===== config.mk =====
export PLATFORM = asap7
export DESIGN_NAME = conv_layer_sequencer
export DESIGN_NICKNAME = d
export VERILOG_FILES = /design/src/rtl/conv_layer_sequencer.sv
export SDC_FILE = /design/constraint.sdc
export NUM_CORES = 1
export LEC_CHECK = 0
export ABC_AREA = 1
export BUFFER_PORTS_ARGS = -buffer_cell BUFx2_ASAP7_75t_R
export CAP_MARGIN = 20
export CORE_AREA = 1 1 35.6 35.8
export CORNER = BC
export CTS_BUF_LIST = BUFx8_ASAP7_75t_R
export DETAILED_ROUTE_END_ITERATION = 8
export DIE_AREA = 0 0 36.6 36.8
export GPL_ROUTABILITY_DRIVEN = 0
export PLACE_DENSITY = 0.53
export SLEW_MARGIN = 25
export SYNTH_ARGS = -nofsm -noshare
export SYNTH_HDL_FRONTEND = slang
export SYNTH_SLANG_ARGS = --single-unit

===== constraint.sdc =====
# times in ps, capacitances in fF
create_clock -name clk -period 1170 [get_ports clk]
set_input_delay 58.5 -clock clk [delete_from_list [all_inputs] [get_ports clk]]
set_output_delay 58.5 -clock clk [all_outputs]
set_load 2 [all_outputs]

===== src/rtl/conv_layer_sequencer.sv =====
// conv_layer_sequencer: per-layer scheduler for weight fill, data fill, array compute and output drain.
// Optional watchdog and ERR state are built when SEQ_TIMEOUT_EN is defined.
module conv_layer_sequencer #(
    parameter int dim_data_size = 16,
    parameter int addr_width    = 15,
    parameter int array_size    = 9,
    parameter int max_layers    = 4,
    localparam int lw = $clog2(max_layers),
    localparam int cw = 2 * dim_data_size
) (
    input  logic                     clk,
    input  logic                     reset,
    input  logic                     cfg_we,
    input  logic [lw-1:0]            cfg_layer,
    input  logic [addr_width-1:0]    cfg_weight_addr,
    input  logic [dim_data_size-1:0] cfg_weight_size,
    input  logic [dim_data_size-1:0] cfg_filters,
    input  logic [dim_data_size-1:0] cfg_input_size,
    input  logic [lw:0]              num_layers,
    input  logic                     start,
    output logic                     sub_reset_n,
    output logic                     wf_enable,
    input  logic                     wf_done,
    output logic [addr_width-1:0]    wf_initial_address,
    output logic [dim_data_size-1:0] wf_weight_size,
    output logic [dim_data_size-1:0] wf_number_filters,
    output logic                     df_enable,
    input  logic                     df_done,
    output logic                     array_enable,
    output logic                     od_enable,
    input  logic                     od_done,
    output logic [lw-1:0]            layer_idx,
    output logic                     busy,
    output logic                     all_done,
    output logic                     error
);
    typedef enum logic [3:0] {
        IDLE, SUB_RST, WF_RUN, DF_RUN, COMPUTE, DRAIN, NEXT, DONE
`ifdef SEQ_TIMEOUT_EN
        , ERR
`endif
    } state_t;

    state_t                  state_q, state_d;
    logic [lw-1:0]           layer_q, layer_d;
    logic [lw:0]             count_q;
    logic [cw-1:0]           cnt_q, side, c_val;
    logic [addr_width-1:0]   tab_addr_q [max_layers];
    logic [dim_data_size-1:0] tab_k_q [max_layers];
    logic [dim_data_size-1:0] tab_f_q [max_layers];
    logic [dim_data_size-1:0] tab_n_q [max_layers];
    logic [addr_width-1:0]   addr_q;
    logic [dim_data_size-1:0] k_q, f_q, n_q;
    logic                    srst_q, wf_en_q, df_en_q, ar_en_q, od_en_q, busy_q, done_q, skip;

    // N >= K is guaranteed once a layer is not skipped, so the subtraction cannot wrap
    assign side  = cw'(n_q - k_q) + cw'(1);
    assign c_val = side * side + cw'(2 * array_size - 2);
    assign skip  = (tab_k_q[layer_q] == '0) || (tab_f_q[layer_q] == '0) || (tab_n_q[layer_q] < tab_k_q[layer_q]);

`ifdef SEQ_TIMEOUT_EN
    logic [19:0] wd_q;
    logic        err_q, watched;
    assign watched = (state_q == WF_RUN) || (state_q == DF_RUN) || (state_q == DRAIN);
    always_ff @(posedge clk or negedge reset) begin
        if (!reset) begin
            wd_q  <= '0;
            err_q <= 1'b0;
        end else begin
            wd_q  <= (state_d != state_q || !watched) ? '0 : wd_q + 20'd1;
            err_q <= err_q | (state_d == ERR);
        end
    end
    assign error = err_q;
`else
    assign error = 1'b0;
`endif

    always_comb begin
        state_d = state_q;
        layer_d = layer_q;
        case (state_q)
            IDLE: if (start) begin
                // a zero-layer run passes through NEXT, which falls straight to DONE
                state_d = (num_layers == '0) ? NEXT : SUB_RST;
                layer_d = '0;
            end
            SUB_RST: state_d = skip ? NEXT : WF_RUN;
            WF_RUN:  state_d = wf_done ? DF_RUN : WF_RUN;
            DF_RUN:  state_d = df_done ? COMPUTE : DF_RUN;
            COMPUTE: state_d = (cnt_q == '0) ? DRAIN : COMPUTE;
            DRAIN:   state_d = od_done ? NEXT : DRAIN;
            NEXT: if (({1'b0, layer_q} + (lw+1)'(1)) < count_q) begin
                state_d = SUB_RST;
                layer_d = layer_q + lw'(1);
            end else begin
                state_d = DONE;
            end
            DONE:    state_d = IDLE;
            default: state_d = state_q;
        endcase
`ifdef SEQ_TIMEOUT_EN
        if (watched && wd_q == '1) state_d = ERR;
`endif
    end

    always_ff @(posedge clk or negedge reset) begin
        if (!reset) begin
            state_q <= IDLE;
            layer_q <= '0;
            count_q <= '0;
            cnt_q   <= '0;
            addr_q  <= '0;
            k_q     <= '0;
            f_q     <= '0;
            n_q     <= '0;
            srst_q  <= 1'b1;
            wf_en_q <= 1'b0;
            df_en_q <= 1'b0;
            ar_en_q <= 1'b0;
            od_en_q <= 1'b0;
            busy_q  <= 1'b0;
            done_q  <= 1'b0;
            for (int i = 0; i < max_layers; i++) begin
                tab_addr_q[i] <= '0;
                tab_k_q[i]    <= '0;
                tab_f_q[i]    <= '0;
                tab_n_q[i]    <= '0;
            end
        end else begin
            state_q <= state_d;
            layer_q <= layer_d;
            if (state_q == IDLE && start) count_q <= num_layers;
            if (state_q == IDLE && cfg_we) begin
                tab_addr_q[cfg_layer] <= cfg_weight_addr;
                tab_k_q[cfg_layer]    <= cfg_weight_size;
                tab_f_q[cfg_layer]    <= cfg_filters;
                tab_n_q[cfg_layer]    <= cfg_input_size;
            end
            if (state_q == SUB_RST) begin
                addr_q <= tab_addr_q[layer_q];
                k_q    <= tab_k_q[layer_q];
                f_q    <= tab_f_q[layer_q];
                n_q    <= tab_n_q[layer_q];
            end
            cnt_q   <= (state_q == COMPUTE) ? cnt_q - cw'(1) : c_val - cw'(1);
            srst_q  <= state_d != SUB_RST;
            wf_en_q <= state_d == WF_RUN;
            df_en_q <= state_d == DF_RUN;
            ar_en_q <= state_d == COMPUTE;
            od_en_q <= state_d == DRAIN;
            busy_q  <= state_d != IDLE;
            done_q  <= state_d == DONE;
        end
    end

    assign sub_reset_n        = srst_q;
    assign wf_enable          = wf_en_q;
    assign df_enable          = df_en_q;
    assign array_enable       = ar_en_q;
    assign od_enable          = od_en_q;
    assign busy               = busy_q;
    assign all_done           = done_q;
    assign layer_idx          = layer_q;
    assign wf_initial_address = addr_q;
    assign wf_weight_size     = k_q;
    assign wf_number_filters  = f_q;
endmodule

==> flow_summary_export.csv, run 1 <==
group,metric,value,unit
critical_path,end_kind,"flop",
layout,layout-drive-gt1-share,25.3,%
synthesis,ys_ff_latch,362,
layout,diodes,0,
synthesis,synthArstFlopShare,100,%
critical_path,worstPathMaxFanout,20,
floorplanning,start_util,35.9,%
clocking,cts_resized,0,
floorplanning,die-area,1350,sq um
placement,place_ws,167,ps
critical_path,timing.rr.start,"wf_weight_size[0]$_DFFE_PN0P_",
synthesis,netlist_area,428,sq um
floorplanning,row_count,128,
critical_path,max_stage_delay,60,ps
route,wire_per_inst,2.14,um
sta,finalSetupViolations,0,
route,vias,28700,
clocking,ctsRootBufferMaster,"BUFx8",
sta,fin_crit_sh,86.0,%
sta,timing.final.ws_setup,164,ps
synthesis,seq_area_frac_synth,32.0,%
grt,overflow,0,
sta,hold_viol_final,0,
placement,dp_hpwl,6640,um
floorplanning,die_w,36.6,um
route,drt-initial-drc-count,618,
sta,slew_headroom,25.8,%
critical_path,crit_path_top_delay_cell,"FAx1",
grt,grtUsageTotal,8.27,%
clocking,cts_tree,"built",
critical_path,worstSetupStartpointType,"flop",
clocking,cts_buffers,46,
critical_path,crit_type,"reg2reg",
clocking,path_clk_slew,12,ps
layout,final_cell_mix,"INVx1, NOR2x1, AO21x1",
run,maxCapViolCount,0,
clocking,clk_path_buf_depth,3,
clocking,htreeDepth,2,
min_path,min_path_type,"in2reg",
synthesis,synth.distinct_cells,47,
layout,syn_to_final_growth,9.38,%
grt,grt_max_degree,124,
route,drt_wl_total,9200,um
critical_path,path_buf_inv,5,
floorplanning,core,1190,sq um
sta,finalCriticalPeriod,1006,ps
grt,grt_pass1_vias,26300,
route,dr.pass1.iters,6,
clocking,cts_num_sinks,362,
synthesis,synthFlopType,"DFFASRHQNx1",
floorplanning,ios,132,
clocking,cts_setup_buffers,0,
layout,fill_cells,6431,
clocking,clk_latency,70,ps
route,drcViolationCount,0,
sta,slew_viol_final,0,
sta,max_freq,994,MHz
clocking,cts_hold_buf,28,
layout,final_cells,4300,
synthesis,syn_inst,3501,
synthesis,avgSynthCellArea,0.122,sq um
route,viasPerCell,6.67,
min_path,hold_start,"cfg_input_size[1]",
route,drtAntennaViolNets,0,
placement,placed_cells,4189,
sta,rsz0062_at_grt,"false",
layout,final_cell_area,469,sq um
placement,portBuffers,130,
layout,fin_nets,4205,
critical_path,crit_required,1224,ps
sta,fin_skew,5.66,ps
layout,final_common_cell,"INVx1",
floorplanning,die_h,36.8,um
synthesis,yosys_warnings,1,
sta,worst_pin_slew,237,ps
grt,grt_pass1_wl,14400,um
critical_path,crit_start,"wf_weight_size[0]$_DFFE_PN0P_",
critical_path,crit_path_frequent_cell,"AO21x1",
sta,finalSetupTns,0,ps
placement,placed_area,455,sq um
critical_path,arrival,1060,ps
critical_path,crit_family,"simple AND/OR/NAND/NOR gates",
run_status,run_status,"finished, final reports clean",
sequential cells by signal, indices dropped and copies added, names as in the netlist, 15 cells and up:
name / flops
cnt_q: 32
n_q: 16
tab_addr_q: 60
tab_f_q: 64
tab_k_q: 64
tab_n_q: 64
wf_initial_address: 15
wf_number_filters: 16
wf_weight_size: 16
final timing paths:
path,endpoint,slack [ps],cells past startpoint
worst min-delay path,tab_n_q[1]$_DFFE_PN0P_,9,2
worst min register to register,tab_k_q[19]$_DFFE_PN0P_,48,2
min in group asynchronous,cnt_q[24]$_DFF_PN0_,9,2
worst max-delay path,cnt_q[30]$_DFF_PN0_,164,41
max in group asynchronous,tab_n_q[25]$_DFFE_PN0P_,952,5
worst max register to register,cnt_q[30]$_DFF_PN0_,164,41
synth_stat cells (all sizes together), types with 4 or more instances:
cell	count	share of area (%)
AOI21	39	1.1
AO21	447	9.1
OAI21	44	1.2
OAI22	4	0.14
NAND2	169	3.6
AND3	35	0.75
DFFASRHQN	362	32
XOR2	189	7.1
OA21	284	6.8
NOR3	5	0.22
OR3	5	0.10
NAND3	4	0.15
OR2	10	0.20
AO32	20	0.54
INV	769	7.9
FA	185	8.8
XNOR2	55	2.1
AND4	6	0.15
AOI22	9	0.31
AO221	7	0.24
OA22	5	0.17
BUF	143	2.5
OR4	5	0.12
MAJ	26	0.80
AND2	156	3.2
OR5	4	0.11
NOR2	500	10
area by class of cell:
class | count | area [sq um] | area share (%)
clock buffers | 54 | 9.45 | 2.02
inverters | 769 | 33.9 | 7.24
well taps | 321 | 9.36 | 2.00
repair buffers | 178 | 14.1 | 3.00
flip-flops and latches | 362 | 137 | 29.3
multi-input cells | 2225 | 247 | 52.7
tie cells | 363 | 15.9 | 3.39
clock inverters | 28 | 1.76 | 0.376
worst register-to-register path, delay by kind of cell (launching register included):
kind                     cells  stage delay (ps)
buffers and inverters        5               68
adder cells (fa/ha/maj)      6              236
AO/OA/AOI/OAI               12              218
flip-flops                   1               58
AND/OR/NAND/NOR             13              268
XOR/XNOR                     5              144
logic make-up (layout without fill, tap and decap cells):
family	Yosys count	after routing	synth area share, %
flip-flops	362	362	32.0
other	2	363	0.0204
XOR/XNOR	244	244	9.15
buffers and inverters	912	1029	10.4
AND/OR/NAND/NOR	901	901	18.9
adder cells (fa/ha/maj)	211	211	9.61
AO/OA/AOI/OAI	869	869	19.9
through the flow:
| step | utilization (%) | hold slack [ps] |
|---|---|---|
| after CTS | 39.2 | 0.415 |
| after global routing | 39.2 | 1.90 |
| after global placement | 38.1 | 47.7 |
| after floorplan | - | 32.7 |
| final | 39.2 | 8.52 |
| after detailed placement | 38.1 | 47.7 |
metal layers:
layer  GRT usage [%]  share of wire (%)  wire length (um)  vias to the layer above
M1                 -                  -                 -                    10800
M2              20.2                 42              3870                    16700
M3              17.0                 49              4520                     1030
M4              1.89                6.8               625                      177
M5              1.23                2.1               190                        0
M6                 0                  0                 0                        0
M7                 0                  0                 0                        -
Power of run 1 is not shown: default switching activity piles up to over one toggle a cycle in this logic, so the estimate is an artifact.
==> run 2: changes to the inputs <==
--- a/config.mk
+++ b/config.mk
@@ -5,16 +5,15 @@
 export SDC_FILE = /design/constraint.sdc
 export NUM_CORES = 1
 export LEC_CHECK = 0
-export ABC_AREA = 1
 export BUFFER_PORTS_ARGS = -buffer_cell BUFx2_ASAP7_75t_R
 export CAP_MARGIN = 20
-export CORE_AREA = 1 1 35.6 35.8
+export CORE_AREA = 1 1 31.8 32
 export CORNER = BC
 export CTS_BUF_LIST = BUFx8_ASAP7_75t_R
 export DETAILED_ROUTE_END_ITERATION = 8
-export DIE_AREA = 0 0 36.6 36.8
+export DIE_AREA = 0 0 32.8 33
 export GPL_ROUTABILITY_DRIVEN = 0
-export PLACE_DENSITY = 0.53
+export PLACE_DENSITY = 0.63
 export SLEW_MARGIN = 25
 export SYNTH_ARGS = -nofsm -noshare
 export SYNTH_HDL_FRONTEND = slang
==> flow_summary_export.csv, run 2 <==
group,metric,value,unit
floorplanning,die_h,33,um
grt,grt_pass1_wl,13600,um
run,maxCapViolCount,0,
layout,fin_nets,3915,
sta,finalSetupTns,0,ps
synthesis,yosys_warnings,1,
critical_path,arrival,1125,ps
sta,slew_viol_final,0,
sta,max_freq,933,MHz
critical_path,timing.rr.start,"wf_weight_size[0]$_DFFE_PN0P_",
sta,finalSetupViolations,0,
floorplanning,die_w,32.8,um
run_status,run_status,"finished, final reports clean",
clocking,htreeDepth,2,
grt,grt_max_degree,113,
min_path,holdPathStages,2,
route,vias,28100,
layout,layout-drive-gt1-share,29.6,%
critical_path,ff2ff_setup_slack,98,ps
grt,overflow,0,
route,drcViolationCount,0,
route,drtAntennaViolNets,0,
clocking,clk_latency,69,ps
sta,worst_pin_slew,223,ps
synthesis,yosys-top-cells-area,"DFFASRHQNx1, FAx1, AO21x1",
clocking,clk_path_buf_depth,3,
route,drt_wl_total,8650,um
layout,reg_top3,"tab_f_q (64), tab_k_q (64), tab_n_q (64)",
floorplanning,ios,132,
synthesis,syn_inst,3239,
route,wl_m3,4300,um
critical_path,crit_path_frequent_cell,"FAx1",
synthesis,yosysMostFrequentCell,"INVx1",
synthesis,avgSynthCellArea,0.131,sq um
clocking,cts_buffers,44,
sta,fin_crit_sh,91.6,%
route,wl_m2,3370,um
placement,placed_cells,3856,
min_path,hold_start,"cfg_filters[12]",
critical_path,crit_path_top_delay_cell,"FAx1",
clocking,cts_setup_buffers,0,
route,highest_layer,"M5",
synthesis,synthFlopType,"DFFASRHQNx1",
clocking,ctsRootBufferMaster,"BUFx8",
synthesis,yosysTopAreaCell,"DFFASRHQNx1",
layout,final_cells,3972,
sta,hold_viol_final,0,
critical_path,crit_type,"reg2reg",
critical_path,crit_required,1223,ps
synthesis,ys_ff_latch,362,
critical_path,end_kind,"flop",
sta,finalCriticalPeriod,1072,ps
grt,grt_pass1_vias,25700,
min_path,min_path_type,"in2reg",
layout,final_cell_mix,"INVx1, AO21x1, DFFASRHQNx1, TIEHIx1, NOR2x1",
layout,final_common_cell,"INVx1",
route,drt-initial-drc-count,607,
grt,grtUsageTotal,9.63,%
synthesis,netlist_area,424,sq um
critical_path,max_stage_delay,67,ps
critical_path,worst_r2r_endpoint,"cnt_q[30]$_DFF_PN0_",
synthesis,ys_top_cells_by_count,"INVx1, AO21x1, DFFASRHQNx1",
critical_path,r2r.worst_path.cells,37,
clocking,cts_hold_buf,36,
synthesis,yosys.area.top_type_share,32.4,%
sta,slew_headroom,30.3,%
route,viasPerCell,7.07,
route,dr.pass1.iters,4,
clocking,cts_tree,"built",
route,wire_per_inst,2.18,um
clocking,cts_resized,0,
placement,dp_hpwl,6260,um
placement,portBuffers,130,
synthesis,synthArstFlopShare,100,%
min_path,min_to,"tab_f_q[28]$_DFFE_PN0P_",
clocking,cts_num_sinks,362,
floorplanning,core,946,sq um
sta,timing.final.ws_setup,98.3,ps
synthesis,seq_area_frac_synth,32.4,%
layout,syn_to_final_growth,8.78,%
synthesis,synth.distinct_cells,48,
layout,diodes,0,
floorplanning,die-area,1080,sq um
placement,place_ws,104,ps
sta,fin_skew,4.40,ps
floorplanning,start_util,44.8,%
clocking,path_clk_slew,13,ps
critical_path,worstPathMaxFanout,28,
route,m4_length,745,um
sta,rsz0062_at_grt,"false",
critical_path,worstSetupStartpointType,"flop",
floorplanning,row_count,114,
==> run 2: cell count changes in the layout (fill, tap and decap cells not counted), sizes merged, moves of 52 or more <==
| cell | change |
|---|---|
| NOR2 | -171 |
| OA211 | +84 |
| XOR2 | -83 |
| OA21 | -164 |
| INV | -308 |
| OR2 | +67 |
| XNOR2 | +109 |
| OR3 | +52 |
==> run 2: critical path: cells and delay by family, from the launching register on <==
family | cells | cell delay (ps)
buffers and inverters | 7 | 127
DFF | 1 | 54
adders and majority gates | 12 | 365
AOI/OAI and AO/OA | 4 | 88
xor gates and xnor gates | 3 | 90
and+or+nand+nor | 11 | 316
==> run 2: routing by layer <==
| metal | up-vias | global-route usage [%] |
|---|---|---|
| M2 | 16200 | 23.1 |
| M7 | - | 0 |
| M3 | 1297 | 20.0 |
| M6 | 0 | 0 |
| M4 | 178 | 2.11 |
| M5 | 0 | 1.83 |
| M1 | 10400 | - |
==> run 2: cell families (layout without fill, tap and decap cells) <==
group | count (synthesis) | count (layout) | synth area share [%]
XOR/XNOR | 270 | 270 | 10.2
flip-flops | 362 | 362 | 32.4
buffers and inverters | 648 | 734 | 8.03
AO/OA/AOI/OAI | 739 | 739 | 17.8
adder cells (fa/ha/maj) | 260 | 260 | 11.2
AND/OR/NAND/NOR | 958 | 958 | 20.4
other | 2 | 363 | 0.0206
==> run 2: per-stage QoR <==
stage | hold WS, ps | area (sq um) | util [%]
after floorplan | 32.7 | 440 | -
after global placement | 48.1 | 447 | 47.2
after detailed placement | 48.3 | 447 | 47.2
after CTS | 0.0170 | 461 | 48.7
after global routing | 1.07 | 461 | 48.8
final | 6.49 | 461 | 48.8
==> run 2: area by class of cell <==
| type | count | area, sq um |
|---|---|---|
| Fill cell | 5055 | 485 |
| Sequential cell | 362 | 137 |
| Clock inverter | 21 | 1.72 |
| Timing Repair Buffer | 188 | 14.4 |
| Tie cell | 363 | 15.9 |
| Clock buffer | 56 | 9.80 |
| Multi-Input combinational cell | 2227 | 253 |
| Tap cell | 286 | 8.34 |
| Inverter | 469 | 20.7 |
==> run 2: worst max path at each step <==
stage / from / end
after floorplan: wf_weight_size[0]$_DFFE_PN0P_ / cnt_q[30]$_DFF_PN0_
after global placement: wf_weight_size[0]$_DFFE_PN0P_ / cnt_q[30]$_DFF_PN0_
after detailed placement: wf_weight_size[0]$_DFFE_PN0P_ / cnt_q[30]$_DFF_PN0_
after CTS: wf_weight_size[0]$_DFFE_PN0P_ / cnt_q[30]$_DFF_PN0_
after global routing: wf_weight_size[0]$_DFFE_PN0P_ / cnt_q[30]$_DFF_PN0_
final: wf_weight_size[0]$_DFFE_PN0P_ / cnt_q[30]$_DFF_PN0_
Power of run 2 is left out for the same reason.
